## src/rtl/bip_result_tx_pkg.sv

```systemverilog
// Shared BIP definitions: datapath/UART widths, result-frame constants and
// the encoding of the result transmitter's state machine.
package bip_result_tx_pkg;

  localparam int BIP_DATA_WIDTH     = 16;
  localparam int BIP_UART_DATA_SIZE = 8;
  localparam int BIP_NB_PC          = 11;
  localparam int BIP_NB_CYC         = 16;

  localparam logic [7:0] BIP_HEADER = 8'hA5;
  localparam int         FRAME_LEN  = 7;
  localparam logic [2:0] LAST_IDX   = 3'(FRAME_LEN - 1);

  typedef enum logic [2:0] {
    ST_RUN,
    ST_LOAD,
    ST_SEND,
    ST_WAIT,
    ST_DONE
  } state_t;

endpackage

```

## src/rtl/bip_result_tx_sat_counter.sv

```systemverilog
// Free-running cycle counter that sticks at its maximum value instead of
// wrapping; clear has priority over enable.
module sat_counter #(
  parameter int NB_CYC = 16
) (
  input  logic              clk,
  input  logic              enable,
  input  logic              clear,
  output logic [NB_CYC-1:0] count
);

  always_ff @(posedge clk) begin
    if (clear) begin
      count <= '0;
    end else if (enable && (count != '1)) begin
      count <= count + NB_CYC'(1);
    end
  end

endmodule

```

## src/rtl/bip_result_tx.sv

```systemverilog
// Runs the BIP CPU until it halts, snapshots PC/ACC/cycle count, then streams
// a 7-byte result frame to the UART transmitter one byte per handshake.
module bip_result_tx
  import bip_result_tx_pkg::*;
#(
  parameter int         DATA_WIDTH     = BIP_DATA_WIDTH,
  parameter int         UART_DATA_SIZE = BIP_UART_DATA_SIZE,
  parameter int         NB_PC          = BIP_NB_PC,
  parameter int         NB_CYC         = BIP_NB_CYC,
  parameter logic [7:0] HEADER         = BIP_HEADER
) (
  input  logic                      i_clk,
  input  logic                      i_rst,
  input  logic                      i_halt,
  input  logic [NB_PC-1:0]          i_pc,
  input  logic [DATA_WIDTH-1:0]     i_acc,
  input  logic                      i_tx_done,
  output logic                      o_tx_start,
  output logic [UART_DATA_SIZE-1:0] o_tx_data,
  output logic                      o_cpu_en,
  output logic                      o_busy
);

  state_t state, state_next;

  logic [2:0]                byte_idx;
  logic [2:0]                idx_next;
  logic [NB_PC-1:0]          snap_pc;
  logic [DATA_WIDTH-1:0]     snap_acc;
  logic [NB_CYC-1:0]         snap_cyc;
  logic [NB_CYC-1:0]         cyc_count;
  logic [UART_DATA_SIZE-1:0] tx_data_q;
  logic [15:0]               pc16, acc16, cyc16;
  logic [7:0]                next_byte;
  logic                      cnt_en, halt_now, done_now, last_byte;

  assign cnt_en    = (state == ST_RUN);
  assign halt_now  = (state == ST_RUN) && i_halt;
  assign done_now  = (state == ST_WAIT) && i_tx_done;
  assign last_byte = (byte_idx == LAST_IDX);
  assign idx_next  = byte_idx + 3'd1;

  sat_counter #(
    .NB_CYC(NB_CYC)
  ) u_cyc_counter (
    .clk   (i_clk),
    .enable(cnt_en),
    .clear (i_rst),
    .count (cyc_count)
  );

  always_ff @(posedge i_clk) begin
    if (i_rst) begin
      state <= ST_RUN;
    end else begin
      state <= state_next;
    end
  end

  // Outputs are gated by reset so an in-flight frame stops in the reset cycle itself.
  always_comb begin
    state_next = state;
    o_tx_start = 1'b0;
    o_busy     = 1'b0;
    o_cpu_en   = 1'b0;
    unique case (state)
      ST_RUN: begin
        o_cpu_en = !i_halt && !i_rst;
        if (i_halt) state_next = ST_LOAD;
      end
      ST_LOAD: begin
        o_busy     = !i_rst;
        state_next = ST_SEND;
      end
      ST_SEND: begin
        o_busy     = !i_rst;
        o_tx_start = !i_rst;
        state_next = ST_WAIT;
      end
      ST_WAIT: begin
        o_busy = !i_rst;
        if (i_tx_done) state_next = last_byte ? ST_DONE : ST_LOAD;
      end
      ST_DONE: state_next = ST_DONE;
      default: state_next = ST_RUN;
    endcase
  end

  assign pc16  = 16'(snap_pc);
  assign acc16 = 16'(snap_acc);
  assign cyc16 = 16'(snap_cyc);

  always_comb begin
    next_byte = HEADER;
    unique case (idx_next)
      3'd1:    next_byte = pc16[15:8];
      3'd2:    next_byte = pc16[7:0];
      3'd3:    next_byte = acc16[15:8];
      3'd4:    next_byte = acc16[7:0];
      3'd5:    next_byte = cyc16[15:8];
      3'd6:    next_byte = cyc16[7:0];
      default: next_byte = HEADER;
    endcase
  end

  // The byte register is loaded on entry to LOAD, so it holds through SEND and WAIT.
  always_ff @(posedge i_clk) begin
    if (i_rst) begin
      byte_idx  <= '0;
      snap_pc   <= '0;
      snap_acc  <= '0;
      snap_cyc  <= '0;
      tx_data_q <= '0;
    end else begin
      if (halt_now) begin
        snap_pc   <= i_pc;
        snap_acc  <= i_acc;
        snap_cyc  <= cyc_count;
        tx_data_q <= UART_DATA_SIZE'(HEADER);
      end
      if (done_now && !last_byte) begin
        byte_idx  <= idx_next;
        tx_data_q <= UART_DATA_SIZE'(next_byte);
      end
    end
  end

  assign o_tx_data = tx_data_q;

endmodule

```

## config.mk

```make
export PLATFORM = asap7
export DESIGN_NAME = bip_result_tx
export DESIGN_NICKNAME = d
export VERILOG_FILES = /design/src/rtl/bip_result_tx_pkg.sv /design/src/rtl/bip_result_tx_sat_counter.sv /design/src/rtl/bip_result_tx.sv
export SDC_FILE = /design/constraint.sdc
export NUM_CORES = 1
export LEC_CHECK = 0
export BUFFER_PORTS_ARGS = -buffer_cell BUFx4_ASAP7_75t_R
export CAP_MARGIN = 20
export CELL_PAD_IN_SITES_DETAIL_PLACEMENT = 0
export CELL_PAD_IN_SITES_GLOBAL_PLACEMENT = 1
export CORE_AREA = 1 1 12.7 12.9
export CORNER = WC
export DETAILED_ROUTE_END_ITERATION = 8
export DIE_AREA = 0 0 13.7 13.9
export PLACE_DENSITY_LB_ADDON = 0.1
export SETUP_SLACK_MARGIN = 20.0
export SYNTH_ARGS = -nofsm -noshare
export SYNTH_HDL_FRONTEND = slang
export SYNTH_SLANG_ARGS = --single-unit
```

## constraint.sdc

```tcl
# times in ps, capacitances in fF
create_clock -name i_clk -period 1180 [get_ports i_clk]
set_input_delay 118 -clock i_clk [delete_from_list [all_inputs] [get_ports i_clk]]
set_output_delay 118 -clock i_clk [all_outputs]
set_load 2 [all_outputs]
```

# Word-level counts from Yosys, hierarchy flattened
# Index checks and enable logic that the tools add are counted.
[totals]
out_inout_bits = 11
input_bits = 31
elab_cells = 45
ff_bits = 73
[classes]
n_reduce_logical = 12
n_eq_ne = 14
mux = 10
n_addsub = 2
[op_table]
columns = ["operator", "count"]
rows = [
  ["one-hot mux 8 bit (6 select lines)", 1],
  ["adder 16 x 1 -> 16 bit (second input constant)", 1],
  ["2-to-1 mux 8 bit", 2],
  ["!= test 16 bit (second input constant)", 1],
  ["== test 3 bit (second input constant)", 5],
  ["one-hot mux 3 bit (5 select lines)", 1],
  ["== test 3 x 2 -> 1 bit (second input constant)", 4],
  ["2-to-1 mux 3 bit", 3],
  ["== test 3 x 1 -> 1 bit (second input constant)", 2],
  ["logical AND 1 bit", 5],
  ["!= test 2 bit (second input constant)", 2],
  ["adder 3 x 1 -> 3 bit (second input constant)", 1],
  ["zero test 1 bit", 3],
  ["zero test 3 bit", 1],
  ["2-to-1 mux 1 bit", 3],
  ["OR reduction 3 bit", 1],
  ["AND reduction 2 bit", 1],
  ["nonzero test 2 bit", 1],
]

# Depth between registers and ports, before layout
# Gate-level depths: netlist of the first run.
[logic_depth]
ltp_word = 4
mapped_depth = 7
ltp_nobuf = 5

# Cells and area by module
# Synthesis of the first run repeated with hierarchy kept, for this count alone.
[unflattened]
cells_unflattened = 441
hier_area_um2 = 58.670
[modules_own_cells]
columns = ["mod", "area_each_um2", "instances", "cells_each", "seq_area_each_um2"]
rows = [
  ["bip_result_tx", 45.533, 1, 346, 16.621],
  ["sat_counter", 13.137, 1, 95, 4.666],
]

# Least setup slack after synthesis of the first run
# No wires, ideal clock.
[synth_timing]
kind = "register -> register"
start = "register u_cyc_counter.count[3]"
end = "register u_cyc_counter.count[8]"
setup_slack_ps = 767.4
stages_incl_launch_ff = 6
required_time_ps = 1151.8
period_less_slack_ps = 412.6
path_buffers = 0
t_arrival_ps = 384.4
setup_ps = 28.2
cell_sequence = "DFFHQNx1 OR5x1 OR2x2 OR5x1 XOR2x2 AND2x2"
[synth_between]
elab_chain_len = 2
elab_cells_between_ends = 3
classes_between = "add/sub (1); eq/ne (1); reduce/logical (1)"
[synth_lines]
columns = ["element", "line", "text"]
rows = [
  ["start, declared", "bip_result_tx_sat_counter.sv:9", "output logic [NB_CYC-1:0] count"],
  ["start signal, assigned", "bip_result_tx_sat_counter.sv:16", "count <= count + NB_CYC'(1);"],
  ["parallel branches: the longest is 2 deep, another holds adder 16 x 1 -> 16 bit", "n/a", ""],
]
# Parallel ways; which one is timed is not known.
# A chain may end at the register's enable or synchronous reset.

# Final worst setup path of the first run
[layout_timing]
start = "register byte_idx[0]"
end = "register tx_data_q[6], in the netlist o_tx_data[6]"
[layout_between]
elab_chain_len = 4
elab_cells_between_ends = 13
classes_between = "add/sub (1); eq/ne (7); mux (2); reduce/logical (3)"
[layout_lines]
columns = ["element", "line", "text"]
rows = [
  ["start, declared", "bip_result_tx.sv:26", "logic [2:0] byte_idx;"],
  ["start signal, assigned", "bip_result_tx.sv:122", "byte_idx <= idx_next;"],
  ["adder 3 x 1 -> 3 bit / == test 3 bit (equally long branches)", "bip_result_tx.sv:41, bip_result_tx.sv:40", ""],
  ["== test 3 bit, or another cell as far along", "bip_result_tx.sv:95", "unique case (idx_next)"],
  ["one-hot mux 8 bit (6 select lines) / logical AND 1 bit (equally long branches)", "bip_result_tx.sv:95, bip_result_tx.sv:121", ""],
  ["2-to-1 mux 8 bit / nonzero test 2 bit (equally long branches)", "n/a", ""],
  ["end signal, assigned", "bip_result_tx.sv:119", "tx_data_q <= UART_DATA_SIZE'(HEADER);"],
  ["end signal, assigned", "bip_result_tx.sv:123", "tx_data_q <= UART_DATA_SIZE'(next_byte);"],
  ["end, declared", "bip_result_tx.sv:32", "logic [UART_DATA_SIZE-1:0] tx_data_q;"],
]
# Parallel ways exist; a longest one is shown, timed or not.

==> results of run 1 <==
through the flow:
step | cells | power, mW | instance area, um2
finish | 500 | 0.129 | 56.8
global route | 500 | 0.133 | 56.8
CTS | 500 | 0.130 | 56.8
detailed placement | 484 | 0.0920 | 55.1
global placement | 484 | 0.0920 | 55.1
floorplan | 428 | 0.0905 | 53.6
cells by family after synthesis:
logic type	count (synthesis)
simple gates	133
compound gates	105
xor+xnor	5
buf+inv	112
flops	73
cells in the final DEF (no fill, tap or decap), types with 3 or more instances in the layout:
cell / n
DFFHQNx1: 73
OA211x2: 55
NAND2x1: 55
BUFx4: 50
INVx1: 36
OR3x1: 18
AND2x2: 17
AO21x1: 16
AND3x1: 9
OA21x2: 9
NOR2x1: 8
OR4x1: 8
OAI21x1: 7
OR2x2: 6
BUFx2: 6
OR5x1: 5
AOI21x1: 5
AO32x1: 4
AOI221x1: 3
XOR2x2: 3
final timing paths:
check               start           end  slack (ps)  depth (start not counted)
min reg2reg  o_tx_data[5]  o_tx_data[5]          85                          1
max           byte_idx[0]  o_tx_data[6]         656                          6
min                 i_rst   byte_idx[2]          68                          2
max reg2reg   byte_idx[0]  o_tx_data[6]         656                          6
routing by layer:
layer	vias to the layer above	wire [um]	part of all wire, %	GRT usage (%)
M1	1383	-	-	-
M2	1905	484	48	16.8
M3	161	436	43	11.3
M4	33	64	6.3	1.97
M5	0	30	3.0	2.74
M6	0	0	0	0
M7	-	0	0	0
final cells by class:
class	instances	area, um2	area share [%]
Clock buffer	15	1.66	2.93
Clock inverter	1	0.0729	0.128
Inverter	37	1.63	2.88
Multi-Input combinational cell	243	25.1	44.3
Sequential cell	73	21.3	37.5
Tap cell	86	2.51	4.42
Timing Repair Buffer	45	4.49	7.91
where the power goes:
part / internal (mW) / switching, mW / total, mW
clock network: 0.0196 / 0.0193 / 0.0390
logic: 0.0118 / 0.00990 / 0.0221
registers: 0.0641 / 0.00331 / 0.0676
total: 0.0955 / 0.0326 / 0.129
state kept, by name, indices dropped and copies added (netlist names):
signal / count
cyc16: 16
snap_pc: 11
acc16: 16
state: 3
u_cyc_counter.count: 16
byte_idx: 3
o_tx_data: 8
==> impl_metrics.env, run 1 <==
export IMPL_outcome="completed"
export IMPL_grt_pass1_wl_um=1590
export IMPL_finClkSkew_ps=6.13
export IMPL_routabilityCongestion=0.519
export IMPL_synth_top_cell_area_share_pct=39.7
export IMPL_yosysUniqueCellTypes=32
export IMPL_hold_worst_slack_ps=68.5
export IMPL_crit_buf_inv=2
export IMPL_clk_pin_slew_ps=35
export IMPL_clk_latency_ps=92
export IMPL_ctsResizeCount=0
export IMPL_h_tree_depth=3
export IMPL_cp_top_family="buffers and inverters"
export IMPL_ant_nets=0
export IMPL_viasPerCell=6.96
export IMPL_dieArea_um2=190
export IMPL_worst_pin_slew_ps=252
export IMPL_setup_slack_ps=656
export IMPL_leakagePower_nw=685
export IMPL_area_growth_syn_to_layout_pct=5.96
export IMPL_cts_hold_buf=0
export IMPL_synth_fp_nets=459
export IMPL_first_iter_violations=113
export IMPL_ys_ff_latch=73
export IMPL_ir_worst_vdd_mv=0.687
export IMPL_max_slew_margin_pct=21.2
export IMPL_synth_xor_area_share_pct=1.55
export IMPL_critPathLaunchType="register"
export IMPL_finalHoldViolCount=0
export IMPL_synth_fa_ha_area_share_pct=0
export IMPL_io_pins=42
export IMPL_slowest_stage="INVx1"
export IMPL_chipHeight_um=13.9
export IMPL_coreArea_um2=135
export IMPL_drt_wl_total_um=1020
export IMPL_cts_tree="done"
export IMPL_fin_crit_ps=524
export IMPL_grt_pass1_vias=3068
export IMPL_avgRoutedWirePerCell_um=2.03
export IMPL_worstPathRequired_ps=1250
export IMPL_cp_cell_sequence="BUFx2 > INVx1 > OR3x1 > AND2x2 > NOR2x1 > AO32x1"
export IMPL_via_count=3482
export IMPL_critPathKind="reg -> reg"
export IMPL_clk_root_buffer_cell="BUFx4"
export IMPL_yosys_area_top_type="DFFHQNx1"
export IMPL_async_reset_ff_share_pct=0
export IMPL_end_kind="register"
export IMPL_io_buffer_count=41
export IMPL_overflow=0
export IMPL_cts_inserted_buffers=9
export IMPL_initial_core_util_pct=39.6
export IMPL_drv_cap=0
export IMPL_ys_flop_type="DFFHQNx1"
export IMPL_syn_area_um2=53.6
export IMPL_die_w_um=13.7
export IMPL_yosys_cell_count_top_type="DFFHQNx1"
export IMPL_postCtsSetupBuffers=0
export IMPL_fill_cells=693
export IMPL_yosysSeqAreaShare_pct=39.7
export IMPL_max_freq_mhz=1910
export IMPL_min_path_type="in -> reg"
export IMPL_synth_compound_area_share_pct=22.7
export IMPL_maxSlewViolCount=0
export IMPL_yosys_warnings=1
export IMPL_rows=43
export IMPL_finalCoreUtilization_pct=41.9
export IMPL_rsz0062_at_grt="false"
export IMPL_place_ws_ps=661
export IMPL_synth_area_leaders="DFFHQNx1, OA211x2, BUFx2"
export IMPL_cp_max_fo=22
export IMPL_cts_sinks=73
export IMPL_drc_errors=0
export IMPL_tns_ps=0
export IMPL_hpwl_um=723
export IMPL_avgSynthCellArea_um2=0.125
export IMPL_grt_max_degree=54
export IMPL_track_usage_pct=6.65
export IMPL_post_route_period_util_pct=44.4
export IMPL_arrival_ps=593
export IMPL_cts_max_path_buffers=2
export IMPL_drive_gt1_share_pct=38.2
export IMPL_postSynthCellCount=428
export IMPL_setup_viol=0
export IMPL_p_per_area_mw_per_mm2=2270
export IMPL_synth_top_cells_by_count="DFFHQNx1, BUFx2, NAND2x1, OA211x2, INVx1"
export IMPL_first_pass_iters=4
export IMPL_synthSimpleGateAreaFrac_pct=22.7
export IMPL_critPathMaxStageDelay_ps=121
export IMPL_antennaDiodeCount=0
export IMPL_synth_comb_area_leader="simple AND/OR/NAND/NOR gates"
export IMPL_nNetsFinal=440
Power figures use the tool's default switching activity.
==> inputs of run 2 (changes only) <==
==> constraint.sdc (replaced) <==
# times in ps, capacitances in fF
create_clock -name i_clk -period 530 [get_ports i_clk]
set_input_delay 53 -clock i_clk [delete_from_list [all_inputs] [get_ports i_clk]]
set_output_delay 53 -clock i_clk [all_outputs]
set_load 2 [all_outputs]
==> impl_metrics.env, run 2 (same netlist as run 1, synthesis figures left out) <==
export IMPL_ant_nets=0
export IMPL_h_tree_depth=3
export IMPL_first_pass_iters=4
export IMPL_place_area_um2=55.4
export IMPL_layoutNonFillerInstCount=503
export IMPL_tns_ps=0
export IMPL_first_iter_violations=128
export IMPL_drive_gt1_share_pct=38.6
export IMPL_cts_hold_buf=0
export IMPL_finalHoldViolCount=0
export IMPL_grt_pass1_wl_um=1600
export IMPL_ctsResizeCount=0
export IMPL_post_route_period_util_pct=89.5
export IMPL_end_kind="register"
export IMPL_finalCoreUtilization_pct=42.0
export IMPL_grt_max_degree=60
export IMPL_ir_worst_vdd_mv=1.30
export IMPL_maxSlewViolCount=0
export IMPL_arrival_ps=560
export IMPL_finClkSkew_ps=5.41
export IMPL_critPathLaunchType="register"
export IMPL_track_usage_pct=6.67
export IMPL_via_count=3421
export IMPL_max_freq_mhz=2110
export IMPL_worstPathRequired_ps=616
export IMPL_fin_crit_ps=474
export IMPL_critPathKind="reg -> reg"
export IMPL_viasPerCell=6.80
export IMPL_initial_core_util_pct=39.6
export IMPL_setup_viol=0
export IMPL_hold_worst_slack_ps=4.98
export IMPL_fill_cells=704
export IMPL_slowest_stage="DFFHQNx1"
export IMPL_overflow=0
export IMPL_clk_root_buffer_cell="BUFx4"
export IMPL_crit_buf_inv=0
export IMPL_outcome="completed"
export IMPL_m4_length_um=46
export IMPL_wl_m3_um=439
export IMPL_leakagePower_nw=686
export IMPL_io_pins=42
export IMPL_cts_max_path_buffers=2
export IMPL_layout_commonest_cell="DFFHQNx1"
export IMPL_cts_inserted_buffers=9
export IMPL_clk_pin_slew_ps=32
export IMPL_post_place_cells=488
export IMPL_cts_sinks=73
export IMPL_fin_area_um2=56.8
export IMPL_wl_m2_um=482
export IMPL_die_w_um=13.7
export IMPL_rsz0062_at_grt="false"
export IMPL_rows=43
export IMPL_p_per_area_mw_per_mm2=4800
export IMPL_drc_errors=0
export IMPL_drt_wl_total_um=1000
export IMPL_critPathMaxStageDelay_ps=120
export IMPL_routabilityCongestion=0.532
export IMPL_coreArea_um2=135
export IMPL_cts_tree="done"
export IMPL_io_buffer_count=41
export IMPL_cp_cell_sequence="AND3x1 > AND2x2 > NOR2x1 > AO32x1"
export IMPL_final_cell_mix="DFFHQNx1, OA211x2, NAND2x1, BUFx4, INVx1"
export IMPL_antennaDiodeCount=0
export IMPL_dieArea_um2=190
export IMPL_area_growth_syn_to_layout_pct=6.01
export IMPL_worst_pin_slew_ps=190
export IMPL_place_ws_ps=61.4
export IMPL_avgRoutedWirePerCell_um=1.99
export IMPL_cp_top_family="simple AND/OR/NAND/NOR gates"
export IMPL_postCtsSetupBuffers=0
export IMPL_hpwl_um=711
export IMPL_cp_max_fo=29
export IMPL_drv_cap=0
export IMPL_nNetsFinal=444
export IMPL_max_slew_margin_pct=40.7
export IMPL_p_total_mw=0.273
export IMPL_chipHeight_um=13.9
export IMPL_setup_slack_ps=55.9
export IMPL_min_path_type="in -> reg"
export IMPL_grt_pass1_vias=3195
export IMPL_clk_latency_ps=91
## run 2: worst paths after layout
path | slack [ps] | depth (start not counted) | startpoint | endpoint
max | 56 | 4 | state[2] | o_tx_data[4]
min | 5 | 2 | i_rst | byte_idx[2]
max reg2reg | 56 | 4 | state[2] | o_tx_data[4]
min reg2reg | 86 | 1 | o_tx_data[5] | o_tx_data[5]
## run 2: area by class of cell
cell class | instances | area, um2 | share of cell area, %
multi-input combinational | 243 | 25.1 | 44.2
sequential | 73 | 21.3 | 37.5
timing repair buffer | 49 | 4.86 | 8.55
tap | 86 | 2.51 | 4.41
inverter | 37 | 1.63 | 2.87
clock buffer | 15 | 1.40 | 2.46
## run 2: routing by layer
metal | vias up | GRT usage (%) | part of all wire [%]
M7 | - | 0 | 0
M6 | 0 | 0 | 0
M5 | 0 | 2.69 | 3.2
M4 | 34 | 1.97 | 4.6
M3 | 124 | 11.7 | 44
M2 | 1873 | 16.5 | 48
M1 | 1390 | - | -
## run 2: report_power, final
group | total (mW) | leakage [nW] | internal, mW | switching, mW
clock | 0.0743 | 21.5 | 0.0337 | 0.0407
sequential | 0.150 | 197 | 0.143 | 0.00706
combinational | 0.0486 | 468 | 0.0261 | 0.0220
total | 0.273 | 686 | 0.203 | 0.0697
